This design was run with modified .lib files in place of the original ASAP7 PDK's. Gate delays, capacitances and power were changed (see the excerpt below), so these are not the results of the original ASAP7. The PDK's .lef, .gds and wire RC files are unchanged.

`config.mk`:
```
export PLATFORM = asap7
export DESIGN_NAME = serial_cmp_ctrl_flat
export DESIGN_NICKNAME = d
export VERILOG_FILES = /design/src/rtl/serial_cmp_ctrl_if.sv /design/src/rtl/serial_cmp_ctrl.sv /design/src/flat_wrapper.sv
export SDC_FILE = /design/constraint.sdc
export NUM_CORES = 1
export LEC_CHECK = 0
export ABC_AREA = 0
export BUFFER_PORTS_ARGS = -buffer_cell BUFx4_ASAP7_75t_R
export CORE_UTILIZATION = 43
export CORNER = TC
export CTS_CLUSTER_DIAMETER = 30
export DETAILED_ROUTE_END_ITERATION = 7
export GPL_ROUTABILITY_DRIVEN = 0
export PLACE_DENSITY = 0.67
export SYNTH_ARGS = -nofsm -noshare
export SYNTH_HDL_FRONTEND = slang
export SYNTH_SLANG_ARGS = --single-unit
export TC_NLDM_LIB_FILES = /design/modified/asap7sc7p5t_AO_RVT_TT_nldm_211120.lib /design/modified/asap7sc7p5t_INVBUF_RVT_TT_nldm_220122.lib /design/modified/asap7sc7p5t_OA_RVT_TT_nldm_211120.lib /design/modified/asap7sc7p5t_SIMPLE_RVT_TT_nldm_211120.lib /design/modified/asap7sc7p5t_SEQ_RVT_TT_nldm_220123.lib
```
`constraint.sdc`:
```
# times in ps, capacitances in fF
create_clock -name clk -period 315 [get_ports clk]
set_input_delay 31.5 -clock clk [delete_from_list [all_inputs] [get_ports clk]]
set_output_delay 31.5 -clock clk [all_outputs]
set_load 0.5 [all_outputs]
```
`src/rtl/serial_cmp_ctrl_if.sv`:
```
// Handshake and result bundle for the pairwise serial comparator.
// The master drives requests and the comparator drives status and results.
interface serial_cmp_ctrl_if #(
  parameter int WIDTH = 8
);
  logic             start;
  logic [WIDTH-1:0] a;
  logic [WIDTH-1:0] b;
  logic [1:0]       op;
  logic             busy;
  logic             done;
  logic             result;
  logic             alessb;
  logic             aeqb;
  logic             agrb;

  modport master (
    output start, a, b, op,
    input  busy, done, result, alessb, aeqb, agrb
  );

  modport slave (
    input  start, a, b, op,
    output busy, done, result, alessb, aeqb, agrb
  );
endinterface

```
`src/rtl/serial_cmp_ctrl.sv`:
```
// Serial magnitude comparator: walks captured operands two bits per cycle from
// the MSB pair down, stopping at the first differing pair.
//
// state | meaning
// IDLE  | waiting for start; results from the last completion are held
// RUN   | examining pair idx_q of the captured operands, one pair per cycle
module serial_cmp_ctrl #(
  parameter int WIDTH = 8
) (
  input  logic          clk,
  input  logic          reset,
  serial_cmp_ctrl_if.slave bus
);
  localparam int NPAIR = WIDTH / 2;
  localparam int IDXW  = (NPAIR > 1) ? $clog2(NPAIR) : 1;
  localparam logic [IDXW-1:0] IDX_MAX = IDXW'(NPAIR - 1);

  typedef enum logic {IDLE, RUN} state_t;

  state_t           state_q, state_d;
  logic [WIDTH-1:0] a_q, a_d;
  logic [WIDTH-1:0] b_q, b_d;
  logic [1:0]       op_q, op_d;
  logic [IDXW-1:0]  idx_q, idx_d;
  logic             done_q, done_d;
  logic             result_q, result_d;
  logic             alessb_q, alessb_d;
  logic             aeqb_q, aeqb_d;
  logic             agrb_q, agrb_d;

  logic [1:0] pair_a;
  logic [1:0] pair_b;

  assign pair_a = 2'(a_q >> {idx_q, 1'b0});
  assign pair_b = 2'(b_q >> {idx_q, 1'b0});

  always_comb begin
    state_d  = state_q;
    a_d      = a_q;
    b_d      = b_q;
    op_d     = op_q;
    idx_d    = idx_q;
    done_d   = 1'b0;
    result_d = result_q;
    alessb_d = alessb_q;
    aeqb_d   = aeqb_q;
    agrb_d   = agrb_q;

    unique case (state_q)
      IDLE: begin
        if (bus.start) begin
          a_d     = bus.a;
          b_d     = bus.b;
          op_d    = bus.op;
          idx_d   = IDX_MAX;
          state_d = RUN;
        end
      end
      RUN: begin
        // Finish on the first differing pair, or after the LSB pair if all equal.
        if ((pair_a != pair_b) || (idx_q == '0)) begin
          alessb_d = (pair_a < pair_b);
          agrb_d   = (pair_a > pair_b);
          aeqb_d   = (pair_a == pair_b);
          unique case (op_q)
            2'b00: result_d = alessb_d;
            2'b01: result_d = agrb_d;
            2'b10: result_d = aeqb_d;
            2'b11: result_d = !aeqb_d;
          endcase
          done_d  = 1'b1;
          state_d = IDLE;
        end else begin
          idx_d = idx_q - 1'b1;
        end
      end
    endcase
  end

  always_ff @(posedge clk) begin
    if (reset) begin
      state_q  <= IDLE;
      a_q      <= '0;
      b_q      <= '0;
      op_q     <= '0;
      idx_q    <= '0;
      done_q   <= 1'b0;
      result_q <= 1'b0;
      alessb_q <= 1'b0;
      aeqb_q   <= 1'b0;
      agrb_q   <= 1'b0;
    end else begin
      state_q  <= state_d;
      a_q      <= a_d;
      b_q      <= b_d;
      op_q     <= op_d;
      idx_q    <= idx_d;
      done_q   <= done_d;
      result_q <= result_d;
      alessb_q <= alessb_d;
      aeqb_q   <= aeqb_d;
      agrb_q   <= agrb_d;
    end
  end

  assign bus.busy   = (state_q == RUN);
  assign bus.done   = done_q;
  assign bus.result = result_q;
  assign bus.alessb = alessb_q;
  assign bus.aeqb   = aeqb_q;
  assign bus.agrb   = agrb_q;
endmodule

```
`src/flat_wrapper.sv`:
```
// flat-port wrapper written by rule: the top's interface ports become plain ports
module serial_cmp_ctrl_flat 
#(
  parameter int WIDTH = 8
)
  (clk, reset, bus_start, bus_a, bus_b, bus_op, bus_busy, bus_done, bus_result, bus_alessb, bus_aeqb, bus_agrb);
  serial_cmp_ctrl_if #(.WIDTH(WIDTH)) bus_i ();
  input  logic clk;
  input  logic reset;
  input wire logic [$bits(bus_i.start)-1:0] bus_start;
  input wire logic [$bits(bus_i.a)-1:0] bus_a;
  input wire logic [$bits(bus_i.b)-1:0] bus_b;
  input wire logic [$bits(bus_i.op)-1:0] bus_op;
  output wire logic [$bits(bus_i.busy)-1:0] bus_busy;
  output wire logic [$bits(bus_i.done)-1:0] bus_done;
  output wire logic [$bits(bus_i.result)-1:0] bus_result;
  output wire logic [$bits(bus_i.alessb)-1:0] bus_alessb;
  output wire logic [$bits(bus_i.aeqb)-1:0] bus_aeqb;
  output wire logic [$bits(bus_i.agrb)-1:0] bus_agrb;
  assign bus_i.start = bus_start;
  assign bus_i.a = bus_a;
  assign bus_i.b = bus_b;
  assign bus_i.op = bus_op;
  assign bus_busy = bus_i.busy;
  assign bus_done = bus_i.done;
  assign bus_result = bus_i.result;
  assign bus_alessb = bus_i.alessb;
  assign bus_aeqb = bus_i.aeqb;
  assign bus_agrb = bus_i.agrb;
  serial_cmp_ctrl #(.WIDTH(WIDTH)) u_core (.clk(clk), .reset(reset), .bus(bus_i));
endmodule
```
`asap7_excerpts/config.mk`:
```
# From asap7/config.mk (excerpt)
# The design's config.mk overrides what is set with ?=.
export DONT_USE_CELLS          = *x1p*_ASAP7* *xp*_ASAP7*
export DONT_USE_CELLS          += SDF* ICG*
export PLACE_DENSITY ?= 0.60
export MIN_ROUTING_LAYER       ?= M2
export MIN_CLK_ROUTING_LAYER   ?= M4
export MAX_ROUTING_LAYER       ?= M7
```
`asap7_excerpts/tech.lef`:
```
# From asap7/lef/asap7_tech_1x_201209.lef (excerpt)
LAYER M2
  TYPE ROUTING ;
  DIRECTION HORIZONTAL ;
  WIDTH 0.018 ;
  PITCH 0.045 0.036 ;
END M2
LAYER M3
  TYPE ROUTING ;
  DIRECTION VERTICAL ;
  PITCH 0.036 ;
  WIDTH 0.018 ;
END M3
LAYER M4
  TYPE ROUTING ;
  DIRECTION HORIZONTAL ;
  PITCH 0.048 ;
  WIDTH 0.024 ;
END M4
LAYER M5
  TYPE ROUTING ;
  DIRECTION VERTICAL ;
  PITCH 0.048 ;
  WIDTH 0.024 ;
END M5
LAYER M6
  TYPE ROUTING ;
  DIRECTION HORIZONTAL ;
  PITCH 0.064 ;
  WIDTH 0.032 ;
END M6
LAYER M7
  TYPE ROUTING ;
  DIRECTION VERTICAL ;
  PITCH 0.064 ;
  WIDTH 0.032 ;
  TYPE ROUTING ;
  DIRECTION VERTICAL ;
END M7
# From asap7/lef/asap7sc7p5t_28_R_1x_220121a.lef (excerpt)
SITE asap7sc7p5t
  CLASS CORE ;
  SIZE 0.054 BY 0.270 ;
END asap7sc7p5t
```
`asap7_excerpts/setRC.tcl`:
```
# From asap7/setRC.tcl (excerpt)
# Resistance in kohm and capacitance in fF, per um of wire. Final timing uses extracted values instead.
set_layer_rc -layer M2 -resistance 4.62311E-02 -capacitance 1.84542E-01
set_layer_rc -layer M3 -resistance 3.63251E-02 -capacitance 1.53955E-01
set_layer_rc -layer M4 -resistance 2.03083E-02 -capacitance 1.89434E-01
set_layer_rc -layer M5 -resistance 1.93005E-02 -capacitance 1.71593E-01
set_layer_rc -layer M6 -resistance 1.18619E-02 -capacitance 1.76146E-01
set_layer_rc -layer M7 -resistance 1.25311E-02 -capacitance 1.47030E-01
set_wire_rc -signal -resistance 3.23151E-02 -capacitance 1.73323E-01
set_wire_rc -clock -resistance 5.13971E-02 -capacitance 1.44549E-01
```
`asap7_excerpts/modified/cells.lib`:
```
/* modified .lib: these are not the original PDK's values */
/* Excerpt of the modified library that the flow read. Cells: for some kinds of gate, the type with
   the most instances after synthesis of the first run. It also covers part of the worst setup path
   after layout of the first run. Some of that path's arcs have their delay table, with only the
   index points near the path's slews and loads. Where several tables fit an arc's edges, the
   slowest sets its delay; tables that set no delay on this path are left out. Further tables are
   examples, with their first few index points only. Units and nominal conditions, the same in each
   file, are given once. Everything else is left out. */
/* /design/modified/asap7sc7p5t_AO_RVT_TT_nldm_211120.lib (modified) */
library (asap7sc7p5t_AO_RVT_TT_nldm_211120) {
  delay_model : table_lookup;
  capacitive_load_unit (1,ff);
  leakage_power_unit : "1pW";
  time_unit : "1ps";
  voltage_unit : "1V";
  input_threshold_pct_fall : 50;
  input_threshold_pct_rise : 50;
  nom_voltage : 0.7;
  output_threshold_pct_fall : 50;
  output_threshold_pct_rise : 50;
  slew_lower_threshold_pct_fall : 10;
  slew_lower_threshold_pct_rise : 10;
  slew_upper_threshold_pct_fall : 90;
  slew_upper_threshold_pct_rise : 90;
  lu_table_template (delay_template_7x7_x1) {
    variable_1 : input_net_transition;
    variable_2 : total_output_net_capacitance;
  }
  power_lut_template (power_template_7x7_x1) {
    variable_1 : input_transition_time;
    variable_2 : total_output_net_capacitance;
  }
  cell (AO211x2_ASAP7_75t_R) {
    area : 0.23328;
    leakage_power () {
      value : 202.786;
    }
    pin (Y) {
      direction : output;
      function : "(A1 * A2) + (B) + (C)";
      timing () {
        related_pin : "B";
        timing_sense : positive_unate;
        timing_type : combinational;
        when : "(A1 * !A2 * !C)";
        cell_fall (delay_template_7x7_x1) {
          index_1 ("10, 20");
          index_2 ("1.44, 2.88, 5.76");
          values ( \
            "19.9549, 22.7278, 27.3157", \
            "21.9527, 24.7172, 29.3102" \
          );
        }
      }
      internal_power () {
        related_pin : "C";
        when : "(!A1 * !A2 * !B)";
        rise_power (power_template_7x7_x1) {
          index_1 ("5, 10");
          index_2 ("1.44, 2.88, 5.76");
          values ( \
            "0.153191, 0.161313, 0.170094", \
            "0.145698, 0.153594, 0.162268" \
          );
        }
      }
    }
    pin (A1) {
      direction : input;
      capacitance : 0.886559;
    }
    pin (A2) {
      direction : input;
      capacitance : 0.835342;
    }
    pin (B) {
      direction : input;
      capacitance : 0.803731;
    }
    pin (C) {
      direction : input;
      capacitance : 0.842672;
    }
  }
}
/* /design/modified/asap7sc7p5t_INVBUF_RVT_TT_nldm_220122.lib (modified) */
library (asap7sc7p5t_INVBUF_RVT_TT_nldm_211120) {
  lu_table_template (delay_template_7x7_x1) {
    variable_1 : input_net_transition;
    variable_2 : total_output_net_capacitance;
  }
  cell (BUFx2_ASAP7_75t_R) {
    area : 0.0729;
    leakage_power () {
      value : 170.532;
    }
    pin (Y) {
      direction : output;
      function : "A";
    }
    pin (A) {
      direction : input;
      capacitance : 0.673192;
    }
  }
  cell (BUFx6f_ASAP7_75t_R) {
    area : 0.1458;
    pin (Y) {
      direction : output;
      function : "A";
      timing () {
        related_pin : "A";
        timing_sense : positive_unate;
        timing_type : combinational;
        cell_fall (delay_template_7x7_x1) {
          index_1 ("20, 40");
          index_2 ("2.88, 5.76, 11.52");
          values ( \
            "21.473, 23.7137, 27.5192", \
            "27.5464, 29.8983, 33.836" \
          );
        }
      }
    }
    pin (A) {
      direction : input;
      capacitance : 1.51562;
    }
  }
  cell (INVx1_ASAP7_75t_R) {
    area : 0.04374;
    leakage_power () {
      value : 48.0893;
    }
    pin (Y) {
      direction : output;
      function : "!A";
      timing () {
        related_pin : "A";
        timing_sense : negative_unate;
        timing_type : combinational;
        cell_rise (delay_template_7x7_x1) {
          index_1 ("5, 10, 20");
          index_2 ("0.72, 1.44");
          values ( \
            "5.59479, 7.97141", \
            "7.04648, 9.40888", \
            "9.39049, 12.3676" \
          );
        }
      }
    }
    pin (A) {
      direction : input;
      capacitance : 0.743914;
    }
  }
}
/* /design/modified/asap7sc7p5t_OA_RVT_TT_nldm_211120.lib (modified) */
library (asap7sc7p5t_OA_RVT_TT_nldm_211120) {
  lu_table_template (delay_template_7x7_x1) {
    variable_1 : input_net_transition;
    variable_2 : total_output_net_capacitance;
  }
  power_lut_template (power_template_7x7_x1) {
    variable_1 : input_transition_time;
    variable_2 : total_output_net_capacitance;
  }
  cell (OA211x2_ASAP7_75t_R) {
    area : 0.11664;
    leakage_power () {
      value : 255.098;
    }
    pin (Y) {
      direction : output;
      function : "(A1 * B * C) + (A2 * B * C)";
      timing () {
        related_pin : "B";
        timing_sense : positive_unate;
        timing_type : combinational;
        when : "(A1 * A2 * C)";
        cell_fall (delay_template_7x7_x1) {
          index_1 ("5, 10");
          index_2 ("2.88, 5.76");
          values ( \
            "50.0468, 58.2748", \
            "52.324, 60.5034" \
          );
        }
      }
      internal_power () {
        related_pin : "C";
        when : "(!A1 * A2 * B)";
        rise_power (power_template_7x7_x1) {
          index_1 ("5, 10, 20");
          index_2 ("1.44, 2.88, 5.76");
          values ( \
            "0.218941, 0.226133, 0.235321", \
            "0.216648, 0.224002, 0.233821", \
            "0.215015, 0.221804, 0.231034" \
          );
        }
      }
    }
    pin (A1) {
      direction : input;
      capacitance : 0.488092;
    }
    pin (A2) {
      direction : input;
      capacitance : 0.516908;
    }
    pin (B) {
      direction : input;
      capacitance : 0.393812;
    }
    pin (C) {
      direction : input;
      capacitance : 0.404454;
    }
  }
}
/* /design/modified/asap7sc7p5t_SIMPLE_RVT_TT_nldm_211120.lib (modified) */
library (asap7sc7p5t_SIMPLE_RVT_TT_nldm_211120) {
  lu_table_template (delay_template_7x7_x1) {
    variable_1 : input_net_transition;
    variable_2 : total_output_net_capacitance;
  }
  cell (AND2x2_ASAP7_75t_R) {
    area : 0.08748;
    leakage_power () {
      value : 161.769;
    }
    pin (Y) {
      direction : output;
      function : "(A * B)";
      timing () {
        related_pin : "B";
        timing_sense : positive_unate;
        timing_type : combinational;
        cell_fall (delay_template_7x7_x1) {
          index_1 ("5, 10, 20");
          index_2 ("1.44, 2.88");
          values ( \
            "26.0404, 30.2799", \
            "28.3561, 32.619", \
            "33.3903, 37.6255" \
          );
        }
      }
    }
    pin (A) {
      direction : input;
      capacitance : 0.483326;
    }
    pin (B) {
      direction : input;
      capacitance : 0.526322;
    }
  }
  cell (NAND2x1_ASAP7_75t_R) {
    area : 0.08748;
    leakage_power () {
      value : 126.817;
    }
    pin (Y) {
      direction : output;
      function : "(!A) + (!B)";
      timing () {
        related_pin : "A";
        timing_sense : negative_unate;
        timing_type : combinational;
        cell_rise (delay_template_7x7_x1) {
          index_1 ("5, 10, 20");
          index_2 ("0.72, 1.44, 2.88");
          values ( \
            "14.1129, 18.1442, 26.007", \
            "16.4458, 20.6094, 28.446", \
            "21.421, 25.5061, 33.4398" \
          );
        }
      }
    }
    pin (A) {
      direction : input;
      capacitance : 1.18822;
    }
    pin (B) {
      direction : input;
      capacitance : 1.1884;
    }
  }
  cell (OR5x1_ASAP7_75t_R) {
    area : 0.11664;
    leakage_power () {
      value : 142.121;
    }
    pin (Y) {
      direction : output;
      function : "(A) + (B) + (C) + (D) + (E)";
      timing () {
        related_pin : "C";
        timing_sense : positive_unate;
        timing_type : combinational;
        cell_fall (delay_template_7x7_x1) {
          index_1 ("10, 20");
          index_2 ("0.72, 1.44");
          values ( \
            "36.6293, 40.3832", \
            "38.3143, 42.08" \
          );
        }
      }
    }
    pin (A) {
      direction : input;
      capacitance : 0.485661;
    }
    pin (B) {
      direction : input;
      capacitance : 0.441487;
    }
    pin (C) {
      direction : input;
      capacitance : 0.439926;
    }
    pin (D) {
      direction : input;
      capacitance : 0.440518;
    }
    pin (E) {
      direction : input;
      capacitance : 0.475587;
    }
  }
}
/* /design/modified/asap7sc7p5t_SEQ_RVT_TT_nldm_220123.lib (modified) */
library (asap7sc7p5t_SEQ_RVT_TT_nldm_220123) {
  lu_table_template (delay_template_7x7) {
    variable_1 : input_net_transition;
    variable_2 : total_output_net_capacitance;
  }
  power_lut_template (passive_power_template_7x1) {
    variable_1 : input_transition_time;
  }
  cell (DFFHQNx1_ASAP7_75t_R) {
    area : 0.2916;
    leakage_power () {
      value : 296.361;
    }
    pin (QN) {
      direction : output;
      function : "IQN";
    }
    pin (CLK) {
      direction : input;
      capacitance : 0.436757;
      internal_power () {
        when : "(!D * !QN)";
        fall_power (passive_power_template_7x1) {
          index_1 ("5, 10, 20");
          values ( \
            "0.464808, 0.462028, 0.45725" \
          );
        }
      }
    }
    pin (D) {
      direction : input;
      capacitance : 0.514116;
    }
    ff (IQN,IQNN) {
      clocked_on : "CLK";
      next_state : "!D";
    }
  }
  cell (DFFHQNx2_ASAP7_75t_R) {
    area : 0.30618;
    pin (QN) {
      direction : output;
      function : "IQN";
      timing () {
        related_pin : "CLK";
        timing_sense : non_unate;
        timing_type : rising_edge;
        cell_fall (delay_template_7x7) {
          index_1 ("20, 40, 80");
          index_2 ("2.88, 5.76");
          values ( \
            "59.2051, 67.3772", \
            "64.1282, 72.3036", \
            "70.9277, 79.1038" \
          );
        }
      }
    }
    pin (CLK) {
      direction : input;
      capacitance : 0.43687;
    }
    pin (D) {
      direction : input;
      capacitance : 0.514307;
    }
    ff (IQN,IQNN) {
      clocked_on : "CLK";
      next_state : "!D";
    }
  }
}
```
Results with the modified .lib:
== The excerpt's cells in the synthesized netlist of the first run ==
Cells by type
  OA211x2: number 28, area of all instances 3.266 um^2
  DFFHQNx1: number 26, area of all instances 7.582 um^2
  NAND2x1: number 21, area of all instances 1.837 um^2
  AO211x2: number 13, area of all instances 3.033 um^2
  INVx1: number 11, area of all instances 0.481 um^2
  AND2x2: number 9, area of all instances 0.787 um^2
  BUFx2: number 6, area of all instances 0.437 um^2
  OR5x1: number 2, area of all instances 0.233 um^2
  BUFx6f: number 1, area of all instances 0.146 um^2
  other types (13): number 32, area of all instances 3.820 um^2
  total: number 149, area of all instances 21.622 um^2

== Slew, load and delay along the final worst setup path of the first run ==
Loads are pin plus wire capacitance. Wire resistance can move a delay away from a plain table lookup.
Start of the path
  path type: reg2reg
  clock arrival at the launching flip-flop: 51.7 ps
Arcs
  DFFHQNx2: arc CLK -> QN, transitions rise -> fall, wire delay to the input 0.0 ps, input transition 43.9 ps, load 3.19 fF, cell delay 65.6 ps, arrival at the output 117.3 ps
  BUFx6f: arc A -> Y, transitions fall -> fall, wire delay to the input 0.2 ps, input transition 27.5 ps, load 4.90 fF, cell delay 25.1 ps, arrival at the output 142.6 ps
  AND2x2: arc B -> Y, transitions fall -> fall, wire delay to the input 0.4 ps, input transition 11.4 ps, load 1.88 fF, cell delay 30.3 ps, arrival at the output 173.4 ps
  AO211x2: arc B -> Y, transitions fall -> fall, wire delay to the input 0.1 ps, input transition 16.1 ps, load 1.52 fF, cell delay 21.3 ps, arrival at the output 194.7 ps
  OA211x2: arc B -> Y, transitions fall -> fall, wire delay to the input 0.1 ps, input transition 9.1 ps, load 2.95 fF, cell delay 52.0 ps, arrival at the output 246.8 ps
  OA211x2: arc A2 -> Y, transitions fall -> fall, wire delay to the input 0.3 ps, input transition 26.6 ps, load 0.52 fF, cell delay 45.4 ps, arrival at the output 292.5 ps
  OR5x1: arc C -> Y, transitions fall -> fall, wire delay to the input 0.0 ps, input transition 15.8 ps, load 0.57 fF, cell delay 36.8 ps, arrival at the output 329.4 ps
  OA211x2: arc A1 -> Y, transitions fall -> fall, wire delay to the input 0.0 ps, input transition 12.5 ps, load 0.62 fF, cell delay 40.0 ps, arrival at the output 369.4 ps
At the end point
  arrival time: 369.4 ps
  required time: 367.0 ps
  setup slack: -2.5 ps

Results with the modified .lib:
==> impl_metrics.py, run 1 <==
metrics = {
    "logic_synthesis": {
        "avgSynthCellArea_um2": 0.1451,
        "synth_area_um2": 21.62,
        "yosys_warnings": 1,
        "synth_fp_nets": 170,
        "netlist.area_leader.share": 0.3506,
        "synth_cell_types": 22,
        "ys_seq_area_frac": 0.3506,
        "synth-seq-cells": 26,
        "synth_largest_area_cell": "DFFHQNx1",
        "synth_top_cells_by_area": "DFFHQNx1 35%, OA211x2 15%, AO211x2 14%, NAND2x1 8.5%, AOI211x1 6.5%",
        "syn_inst": 149,
    },
    "detailed_routing": {
        "wl_per_cell_um": 1.664,
        "first_pass_iters": 3,
        "drt_wl_total_um": 386,
        "postRouteAntennaNets": 0,
        "first_iter_violations": 24,
        "vias": 1484,
        "via_per_inst": 6.397,
        "route.detailed.drc": 0,
    },
    "setup_path": {
        "cp_common_cell": "OA211x2",
        "critical_path_peak_fanout": 5,
        "cp_cell_sequence": "BUFx6f -> AND2x2 -> AO211x2 -> OA211x2 -> OA211x2 -> OR5x1 -> OA211x2",
        "critPathTopFamily": "compound AO/OA/AOI/OAI gates",
        "cp_slowest_cell": "DFFHQNx2",
        "worstSetupPathType": "reg -> reg",
        "cp_data_required_time_ps": 367,
        "slowest_delay_ps": 66,
        "crit_buf_inv": 1,
        "endpoint_kind": "register",
        "start_kind": "register",
        "arrival_ps": 369,
    },
    "pwr": {
        "worst_ir_drop_vdd_uv": 3269,
        "fin_total_pwr_uw": 287.6,
        "powerDensity_nw_per_um2": 10760,
        "p_leak_uw": 0.02791,
    },
    "grt": {
        "globalRouteTotalUtil": 0.06224,
        "globalRoute.totalOverflow": 0,
        "grt_max_degree": 38,
        "grt_first_pass_wirelength_um": 650,
        "grt_pass1_vias": 1497,
    },
    "timing": {
        "slew_headroom": 0.6637,
        "period_share": 1.008,
        "fin_skew_ps": 4.542,
        "hold_viol_final": 0,
        "worst_pin_slew_ps": 107.6,
        "rsz0062_at_grt": "true",
        "finalWorstSetupSlack_ps": -2.471,
        "drv_slew": 0,
        "setup_viol": 1,
        "fin_crit_ps": 317.5,
        "fmax_mhz": 3150,
    },
    "floorplan": {
        "dieArea_um2": 82.65,
        "core_um2": 47.39,
        "fp.dieH_um": 9.091,
        "io_pins": 27,
        "start_util": 0.4563,
        "die_w_um": 9.091,
        "rows": 25,
    },
    "final_layout": {
        "fin_nets": 204,
        "n_fill_cell": 250,
        "drive_gt1_frac": 0.5495,
        "area_growth_syn_to_layout_pct": 23.60,
        "post-route-util": 0.5640,
        "diodes": 0,
    },
    "hold_path": {
        "hold_class": "in -> reg",
    },
    "clocking": {
        "cts_tree": "done",
        "clk_pin_slew_ps": 44,
        "cts.path.max_buffers": 2,
        "clock_latency_ps": 52,
        "cts_sinks": 26,
        "cts_buffers": 3,
        "clockRootBuffer": "BUFx2",
        "htreeDepth": 1,
    },
    "run_status": {
        "violations": "setup timing",
        "status": "finished with violations",
    },
    "placed_design": {
        "hpwl_um": 295.6,
        "portBuffers": 26,
    },
    "flow_run": {
        "cap_viol_max_count": 0,
    },
}
## layout by cell type (no fill, tap or decap)
cell type | Yosys | routed
AND4x2 | 0 | 1
AND2x2 | 9 | 6
OR3x1 | 2 | 2
NAND2x1 | 21 | 21
OAI21x1 | 2 | 2
OA21x2 | 3 | 3
DFFHQNx2 | 0 | 1
AND2x4 | 2 | 5
AOI211x1 | 8 | 8
OA211x2 | 28 | 28
AOI21x1 | 2 | 2
BUFx3 | 1 | 8
BUFx5 | 0 | 1
BUFx4 | 0 | 26
BUFx2 | 6 | 4
BUFx6f | 1 | 3
AND3x1 | 3 | 3
AO21x1 | 5 | 5
DFFHQNx1 | 26 | 25
AO211x2 | 13 | 13
INVx4 | 0 | 1
INVx1 | 11 | 11
OR5x1 | 2 | 2
AND5x1 | 1 | 1
## worst paths after layout
path,depth (start not counted),to,slack [ps],from
worst max-delay path,7,u_core.bus.result$_SDFFE_PP0P_,-2,u_core.idx_q[0]$_SDFFE_PP0P_
worst min-delay path,3,u_core.bus.agrb$_SDFFE_PP0P_,4,reset
worst max register to register,7,u_core.bus.result$_SDFFE_PP0P_,-2,u_core.idx_q[0]$_SDFFE_PP0P_
worst min register to register,2,u_core.bus.agrb$_SDFFE_PP0P_,53,u_core.bus.agrb$_SDFFE_PP0P_
## stage by stage
| stage | instance area, um^2 | setup slack, ps | setup TNS [ps] | instances | hold WS, ps |
|---|---|---|---|---|---|
| 2_1_floorplan | 21.62 | 1.680 | 0 | 149 | 26.33 |
| 4_1_cts | 26.61 | -2.349 | -2.349 | 232 | 4.177 |
| 3_3_place_gp | 25.70 | -7.909 | -14.34 | 224 | 50.96 |
| 5_1_grt | 26.73 | -5.130 | -6.874 | 232 | 2.301 |
| 3_5_place_dp | 25.70 | -16.36 | -40.26 | 224 | 51.34 |
| 6_report | 26.73 | -2.471 | -2.471 | 232 | 4.389 |
## sequential cells by signal, indices dropped and copies added, names as in the netlist
signal             cells
u_core.bus.agrb        1
u_core.op_q            2
u_core.bus.result      1
u_core.bus.aeqb        1
u_core.bus.busy        1
u_core.bus.alessb      1
u_core.idx_q           2
u_core.a_q             8
u_core.b_q             8
u_core.bus.done        1
## power by group
group | internal [uW] | total, uW | switching (uW)
clock network | 19.1 | 48.1 | 29.0
registers | 91.0 | 101 | 10.4
logic | 81.7 | 138 | 56.4
## synthesized netlist by cell type
library cell / instances
BUFx6f: 1
INVx2: 1
OA21x2: 3
INVx1: 11
AND2x4: 2
AOI21x1: 2
DFFHQNx1: 26
OAI21x1: 2
AND5x1: 1
BUFx4f: 1
AO211x2: 13
AND4x1: 1
BUFx3: 1
OA211x2: 28
AND3x1: 3
AO21x1: 5
NAND2x1: 21
OR5x1: 2
AND2x2: 9
BUFx2: 6
OR3x1: 2
AOI211x1: 8
## tightest hold or removal path: stages
cell     delay [ps]
BUFx2            14
BUFx4            24
AOI21x1           6
## routing by layer
layer	GRT usage	wire length (um)
M2	0.1244	151
M3	0.1333	196
M4	0.02017	21
M5	0.02219	17
M6	0	0
M7	0	0
## cells by family after synthesis
kind of cell | synth area share
AOI/OAI and AO/OA | 0.4120
buffers and inverters | 0.06136
DFF | 0.3506
and+or+nand+nor | 0.1760
## layout make-up
cell class / instances / area [um^2] / share of cell area
multi-input cells: 102 / 12.90 / 0.4828
repair buffers: 38 / 3.864 / 0.1446
inverters: 12 / 0.5686 / 0.02128
clock buffers: 4 / 0.3353 / 0.01255
flip-flops and latches: 26 / 7.596 / 0.2842
well taps: 50 / 1.458 / 0.05456
## what timing repair did
| action | CTS | global route |
|---|---|---|
| pin swaps | 4 | 5 |
| hold buffers | 1 | 0 |
| gates resized for setup | 8 | 2 |
| setup buffers | 3 | 0 |
| endpoints found under the setup margin | 5 | 2 |
| endpoints found under the hold margin | 2 | 0 |
(Power assumes the default switching activity.)
==> inputs of run 2 (changes only) <==
--- a/config.mk
+++ b/config.mk
@@ -13,6 +13,7 @@
 export DETAILED_ROUTE_END_ITERATION = 7
 export GPL_ROUTABILITY_DRIVEN = 0
 export PLACE_DENSITY = 0.67
+export REMOVE_ABC_BUFFERS = 1
 export SYNTH_ARGS = -nofsm -noshare
 export SYNTH_HDL_FRONTEND = slang
 export SYNTH_SLANG_ARGS = --single-unit
Results with the modified .lib:
==> run 2 against run 1 <==
Net effect:
- total power is 3.7% lower
- critical path depth is the same
- the flow still finishes with violations (setup timing)
- first-iteration DRC count rose by 8.3%
- worst hold slack better by 1.4 ps
- cell count down 0.43%
- critical endpoint unchanged
- highest routed layer unchanged
- clock power fell by 21%
- clock-buffer cell count shrank 1
- wire length decreased by 7.0%
- core utilization down 0.40 points
- die area unchanged
==> impl_metrics.py, run 2 (same netlist as run 1, synthesis figures left out) <==
metrics = {
    "clocking": {
        "clockRootBuffer": "BUFx2",
        "cts_sinks": 26,
        "cts.path.max_buffers": 2,
        "clock_latency_ps": 51,
        "htreeDepth": 1,
        "cts_tree": "done",
        "cts_buffers": 3,
        "clk_pin_slew_ps": 40,
    },
    "grt": {
        "grt_max_degree": 38,
        "grt_first_pass_wirelength_um": 609,
        "globalRoute.totalOverflow": 0,
        "globalRouteTotalUtil": 0.05855,
        "grt_pass1_vias": 1470,
    },
    "timing": {
        "setup_tns_ps": -4.006,
        "finalWorstSetupSlack_ps": -4.006,
        "fin_skew_ps": 4.171,
        "rsz0062_at_grt": "true",
        "whs_ps": 5.780,
        "worst_pin_slew_ps": 112.4,
        "period_share": 1.013,
        "fin_crit_ps": 319.0,
        "fmax_mhz": 3135,
        "slew_headroom": 0.6488,
        "drv_slew": 0,
        "hold_viol_final": 0,
        "setup_viol": 1,
    },
    "setup_path": {
        "critical_path_peak_fanout": 5,
        "start_kind": "register",
        "worstSetupStartpoint": "u_core.idx_q[0]$_SDFFE_PP0P_",
        "endpoint_kind": "register",
        "cp_data_required_time_ps": 364,
        "r2r-start": "u_core.idx_q[0]$_SDFFE_PP0P_",
        "arrival_ps": 368,
        "worstSetupPathType": "reg -> reg",
    },
    "floorplan": {
        "die_w_um": 9.091,
        "dieArea_um2": 82.65,
        "core_um2": 47.39,
        "start_util": 0.4563,
        "fp.dieH_um": 9.091,
        "io_pins": 27,
        "rows": 25,
    },
    "pwr": {
        "worst_ir_drop_vdd_uv": 2071,
        "power_switching_uw": 93.10,
        "combPwrFrac": 0.497,
        "seqPwrFrac": 0.365,
        "powerDensity_nw_per_um2": 10440,
        "intPower_uw": 183.9,
        "p_clk_frac": 0.137,
        "p_leak_uw": 0.02756,
        "p_sw_frac": 0.3361,
    },
    "final_layout": {
        "stdcell_count": 231,
        "layout.area.seq_um2": 7.596,
        "area_growth_syn_to_layout_pct": 22.73,
        "final_common_cell": "OA211x2",
        "fin_nets": 204,
        "n_fill_cell": 251,
        "drive_gt1_frac": 0.5414,
        "reg.largest.list": "u_core.a_q (8), u_core.b_q (8)",
        "diodes": 0,
        "final_cell_mix": "28 x OA211x2, 26 x BUFx4, 25 x DFFHQNx1",
        "multi_input_area_um2": 12.83,
    },
    "placed_design": {
        "placed_cells": 225,
        "hpwl_um": 282.6,
        "portBuffers": 26,
    },
    "run_status": {
        "status": "finished with violations",
        "violations": "setup timing",
    },
    "detailed_routing": {
        "postRouteAntennaNets": 0,
        "first_pass_iters": 2,
        "first_iter_violations": 26,
        "via_per_inst": 6.377,
        "route.detailed.drc": 0,
        "drt_wl_total_um": 359,
        "wl_per_cell_um": 1.554,
        "vias": 1473,
    },
    "hold_path": {
        "hold_class": "in -> reg",
        "worstHoldStart": "reset",
    },
    "flow_run": {
        "cap_viol_max_count": 0,
    },
}
==> run 2: worst paths after layout <==
path | endpoint | slack [ps] | depth (start not counted)
worst min register to register | u_core.bus.agrb$_SDFFE_PP0P_ | 53 | 2
worst max-delay path | u_core.bus.result$_SDFFE_PP0P_ | -4 | 7
worst max register to register | u_core.bus.result$_SDFFE_PP0P_ | -4 | 7
worst min-delay path | u_core.bus.agrb$_SDFFE_PP0P_ | 6 | 3
==> run 2: final cells by class <==
class / instances / share of cell area
repair buffers: 38 / 0.1456
clock buffers: 3 / 0.008242
flip-flops and latches: 26 / 0.2863
well taps: 50 / 0.05495
multi-input cells: 102 / 0.4835
inverters: 12 / 0.02143
==> run 2: timing repair <==
item / in CTS / in global routing
gates resized for setup: 8 / 1
hold endpoints to repair: 2 / 0
pin swaps: 7 / 4
hold buffers: 1 / 0
setup endpoints to repair: 5 / 2
setup buffers: 2 / 0
==> run 2: power groups by stage <==
stage	Combinational, uW	Sequential (uW)	Clock [uW]
final	138	101	38.0
after CTS	137	101	38.7
after floorplan	95.3	106	0
after global routing	143	102	41.4
after global placement	128	106	0
after detailed placement	130	106	0
==> run 2: critical path, stage by stage (launching register included) <==
cell      delay [ps]
DFFHQNx2          65
BUFx6f            25
AND2x2            30
AO211x2           21
OA211x2           52
OA211x2           46
OR5x1             37
OA211x2           40
==> run 2: layer usage <==
| layer | vias up | GRT usage | wire length, um |
|---|---|---|---|
| M7 | - | 0 | 0 |
| M4 | 15 | 0.02017 | 21 |
| M1 | 616 | - | - |
| M5 | 0 | 0.02489 | 16 |
| M3 | 44 | 0.1179 | 178 |
| M6 | 0 | 0 | 0 |
| M2 | 798 | 0.1215 | 143 |
==> run 2: through the flow <==
| stage | area, um^2 | setup slack [ps] | utilization | power, uW |
|---|---|---|---|---|
| global route | 26.54 | -10.65 | 0.5600 | 286.5 |
| CTS | 26.48 | -4.593 | 0.5588 | 277.3 |
| finish | 26.54 | -4.006 | 0.5600 | 277.0 |
| detailed placement | 25.79 | -17.42 | 0.5443 | 236.0 |
| global placement | 25.79 | -7.677 | 0.5443 | 233.4 |
| floorplan | 20.83 | -51.66 | - | 201.5 |
==> inputs of run 3 (changes only) <==
--- a/config.mk
+++ b/config.mk
@@ -13,6 +13,7 @@
 export DETAILED_ROUTE_END_ITERATION = 7
 export GPL_ROUTABILITY_DRIVEN = 0
 export PLACE_DENSITY = 0.67
+export RECOVER_POWER = 50
 export REMOVE_ABC_BUFFERS = 1
 export SYNTH_ARGS = -nofsm -noshare
 export SYNTH_HDL_FRONTEND = slang
Results with the modified .lib:
==> run 3 against run 2 <==
Net effect:
- largest power group unchanged
- critical endpoint unchanged
- sequential power is essentially flat
- clock skew barely moved
- total power is essentially flat
- cell count did not move
- critical path type unchanged
- fmax is the same
- largest cell class unchanged
- clock-buffer cell count unchanged
- die area stayed put
- worst hold slack about the same
- setup slack about the same
- sequential share of layout area up 0.079 points
- cell area fell by 0.27%
- combinational power barely moved
- the run still ends with setup timing unresolved
==> impl_metrics.py, run 3 (same netlist as run 1, synthesis figures left out) <==
metrics = {
    "grt": {
        "use_m2": 0.1215,
        "globalRouteTotalUtil": 0.05855,
        "grt_max_degree": 38,
        "grt_first_pass_wirelength_um": 609,
        "globalRoute.totalOverflow": 0,
        "grt_pass1_vias": 1470,
        "grt.m3_usage": 0.1179,
        "top_usage_layer": "M2",
        "grtUsagem4": 0.02017,
    },
    "pwr": {
        "p_leak_uw": 0.02738,
        "powerDensity_nw_per_um2": 10470,
        "worst_ir_drop_vdd_uv": 2071,
    },
    "placed_design": {
        "hpwl_um": 282.6,
        "portBuffers": 26,
    },
    "clocking": {
        "cts.path.max_buffers": 2,
        "cts_buffers": 3,
        "htreeDepth": 1,
        "clockRootBuffer": "BUFx2",
        "cts_tree": "done",
        "clock_latency_ps": 51,
        "cts_sinks": 26,
        "clk_pin_slew_ps": 40,
    },
    "detailed_routing": {
        "postRouteAntennaNets": 0,
        "vias": 1471,
        "first_pass_iters": 2,
        "first_iter_violations": 26,
        "route.detailed.drc": 0,
        "drt_wl_total_um": 359,
        "wl_per_cell_um": 1.554,
        "via_per_inst": 6.368,
    },
    "timing": {
        "period_share": 1.013,
        "hold_viol_final": 0,
        "fmax_mhz": 3135,
        "slew_headroom": 0.4266,
        "worst_pin_slew_ps": 183.5,
        "setup_viol": 1,
        "drv_slew": 0,
        "rsz0062_at_grt": "true",
        "fin_skew_ps": 4.171,
        "fin_crit_ps": 319.0,
        "finalWorstSetupSlack_ps": -4.006,
        "setup_tns_ps": -4.006,
    },
    "setup_path": {
        "arrival_ps": 368,
        "cp_data_required_time_ps": 364,
        "start_kind": "register",
        "endpoint_kind": "register",
        "worstSetupPathType": "reg -> reg",
        "critical_path_peak_fanout": 5,
    },
    "floorplan": {
        "io_pins": 27,
        "core_um2": 47.39,
        "rows": 25,
        "start_util": 0.4563,
        "dieArea_um2": 82.65,
        "fp.dieH_um": 9.091,
        "die_w_um": 9.091,
    },
    "final_layout": {
        "n_fill_cell": 253,
        "final_common_cell": "OA211x2",
        "reg.largest.list": "u_core.a_q (8), u_core.b_q (8)",
        "layout.area.seq_um2": 7.596,
        "area_growth_syn_to_layout_pct": 22.39,
        "final_cell_mix": "28 x OA211x2, 26 x BUFx4, 25 x DFFHQNx1",
        "fin_nets": 204,
        "diodes": 0,
        "post-route-util": 0.5585,
        "multi_input_area_um2": 12.83,
        "drive_gt1_frac": 0.5414,
    },
    "hold_path": {
        "hold_class": "in -> reg",
    },
    "flow_run": {
        "cap_viol_max_count": 0,
    },
    "run_status": {
        "violations": "setup timing",
        "status": "finished with violations",
    },
}
-- run 3: changes by cell type in the layout (fill, tap and decap cells not counted) --
cell | before | now
BUFx2 | 4 | 5
BUFx6f | 3 | 2
-- run 3: report_power, final --
part           leakage (uW)  internal, uW  switching, uW
logic                0.0195          81.6           56.1
registers           0.00765          91.1           10.1
clock network      0.000256          11.3           26.7
-- run 3: final timing paths --
check	start	slack, ps	cells after the start	end
worst min register to register	u_core.bus.agrb$_SDFFE_PP0P_	53	2	u_core.bus.agrb$_SDFFE_PP0P_
worst min-delay path	reset	6	3	u_core.bus.agrb$_SDFFE_PP0P_
worst max register to register	u_core.idx_q[0]$_SDFFE_PP0P_	-4	7	u_core.bus.result$_SDFFE_PP0P_
worst max-delay path	u_core.idx_q[0]$_SDFFE_PP0P_	-4	7	u_core.bus.result$_SDFFE_PP0P_
-- run 3: worst max-delay path, cell delays in order (launching register included) --
cell and delay (ps):
DFFHQNx2 65, BUFx6f 25, AND2x2 30, AO211x2 21
OA211x2 52, OA211x2 46, OR5x1 37, OA211x2 40
-- run 3: repair_timing --
item                                   CTS  global route
setup endpoints to repair                5             2
endpoints found under the hold margin    2             0
setup buffers                            2             0
hold buffers                             1             0
resized for setup                        8             1
pin swaps                                7             4
-- run 3: layer usage --
| layer | wire [um] | up-vias |
|---|---|---|
| M7 | 0 | - |
| M6 | 0 | 0 |
| M5 | 16 | 0 |
| M4 | 21 | 15 |
| M3 | 178 | 44 |
| M2 | 142 | 796 |
| M1 | - | 616 |
-- run 3: layout make-up --
type,count,share of cell area
Sequential cell,26,0.2871
Tap cell,50,0.05510
Timing Repair Buffer,38,0.1433
Clock buffer,3,0.008264
Multi-Input combinational cell,102,0.4848
Inverter,12,0.02149
-- run 3: through the flow --
stage                     instances  total power [uW]  worst slack, ps  area (um^2)  hold slack [ps]
after CTS                       231             277.3           -4.593        26.48            4.729
after detailed placement        225             236.0           -17.42        25.79            51.47
after global placement          225             233.4           -7.677        25.79            51.13
after global routing            231             286.6           -10.65        26.46            2.646
final                           231             277.0           -4.006        26.46            5.779
after floorplan                 140             201.5           -51.66        20.83            26.33
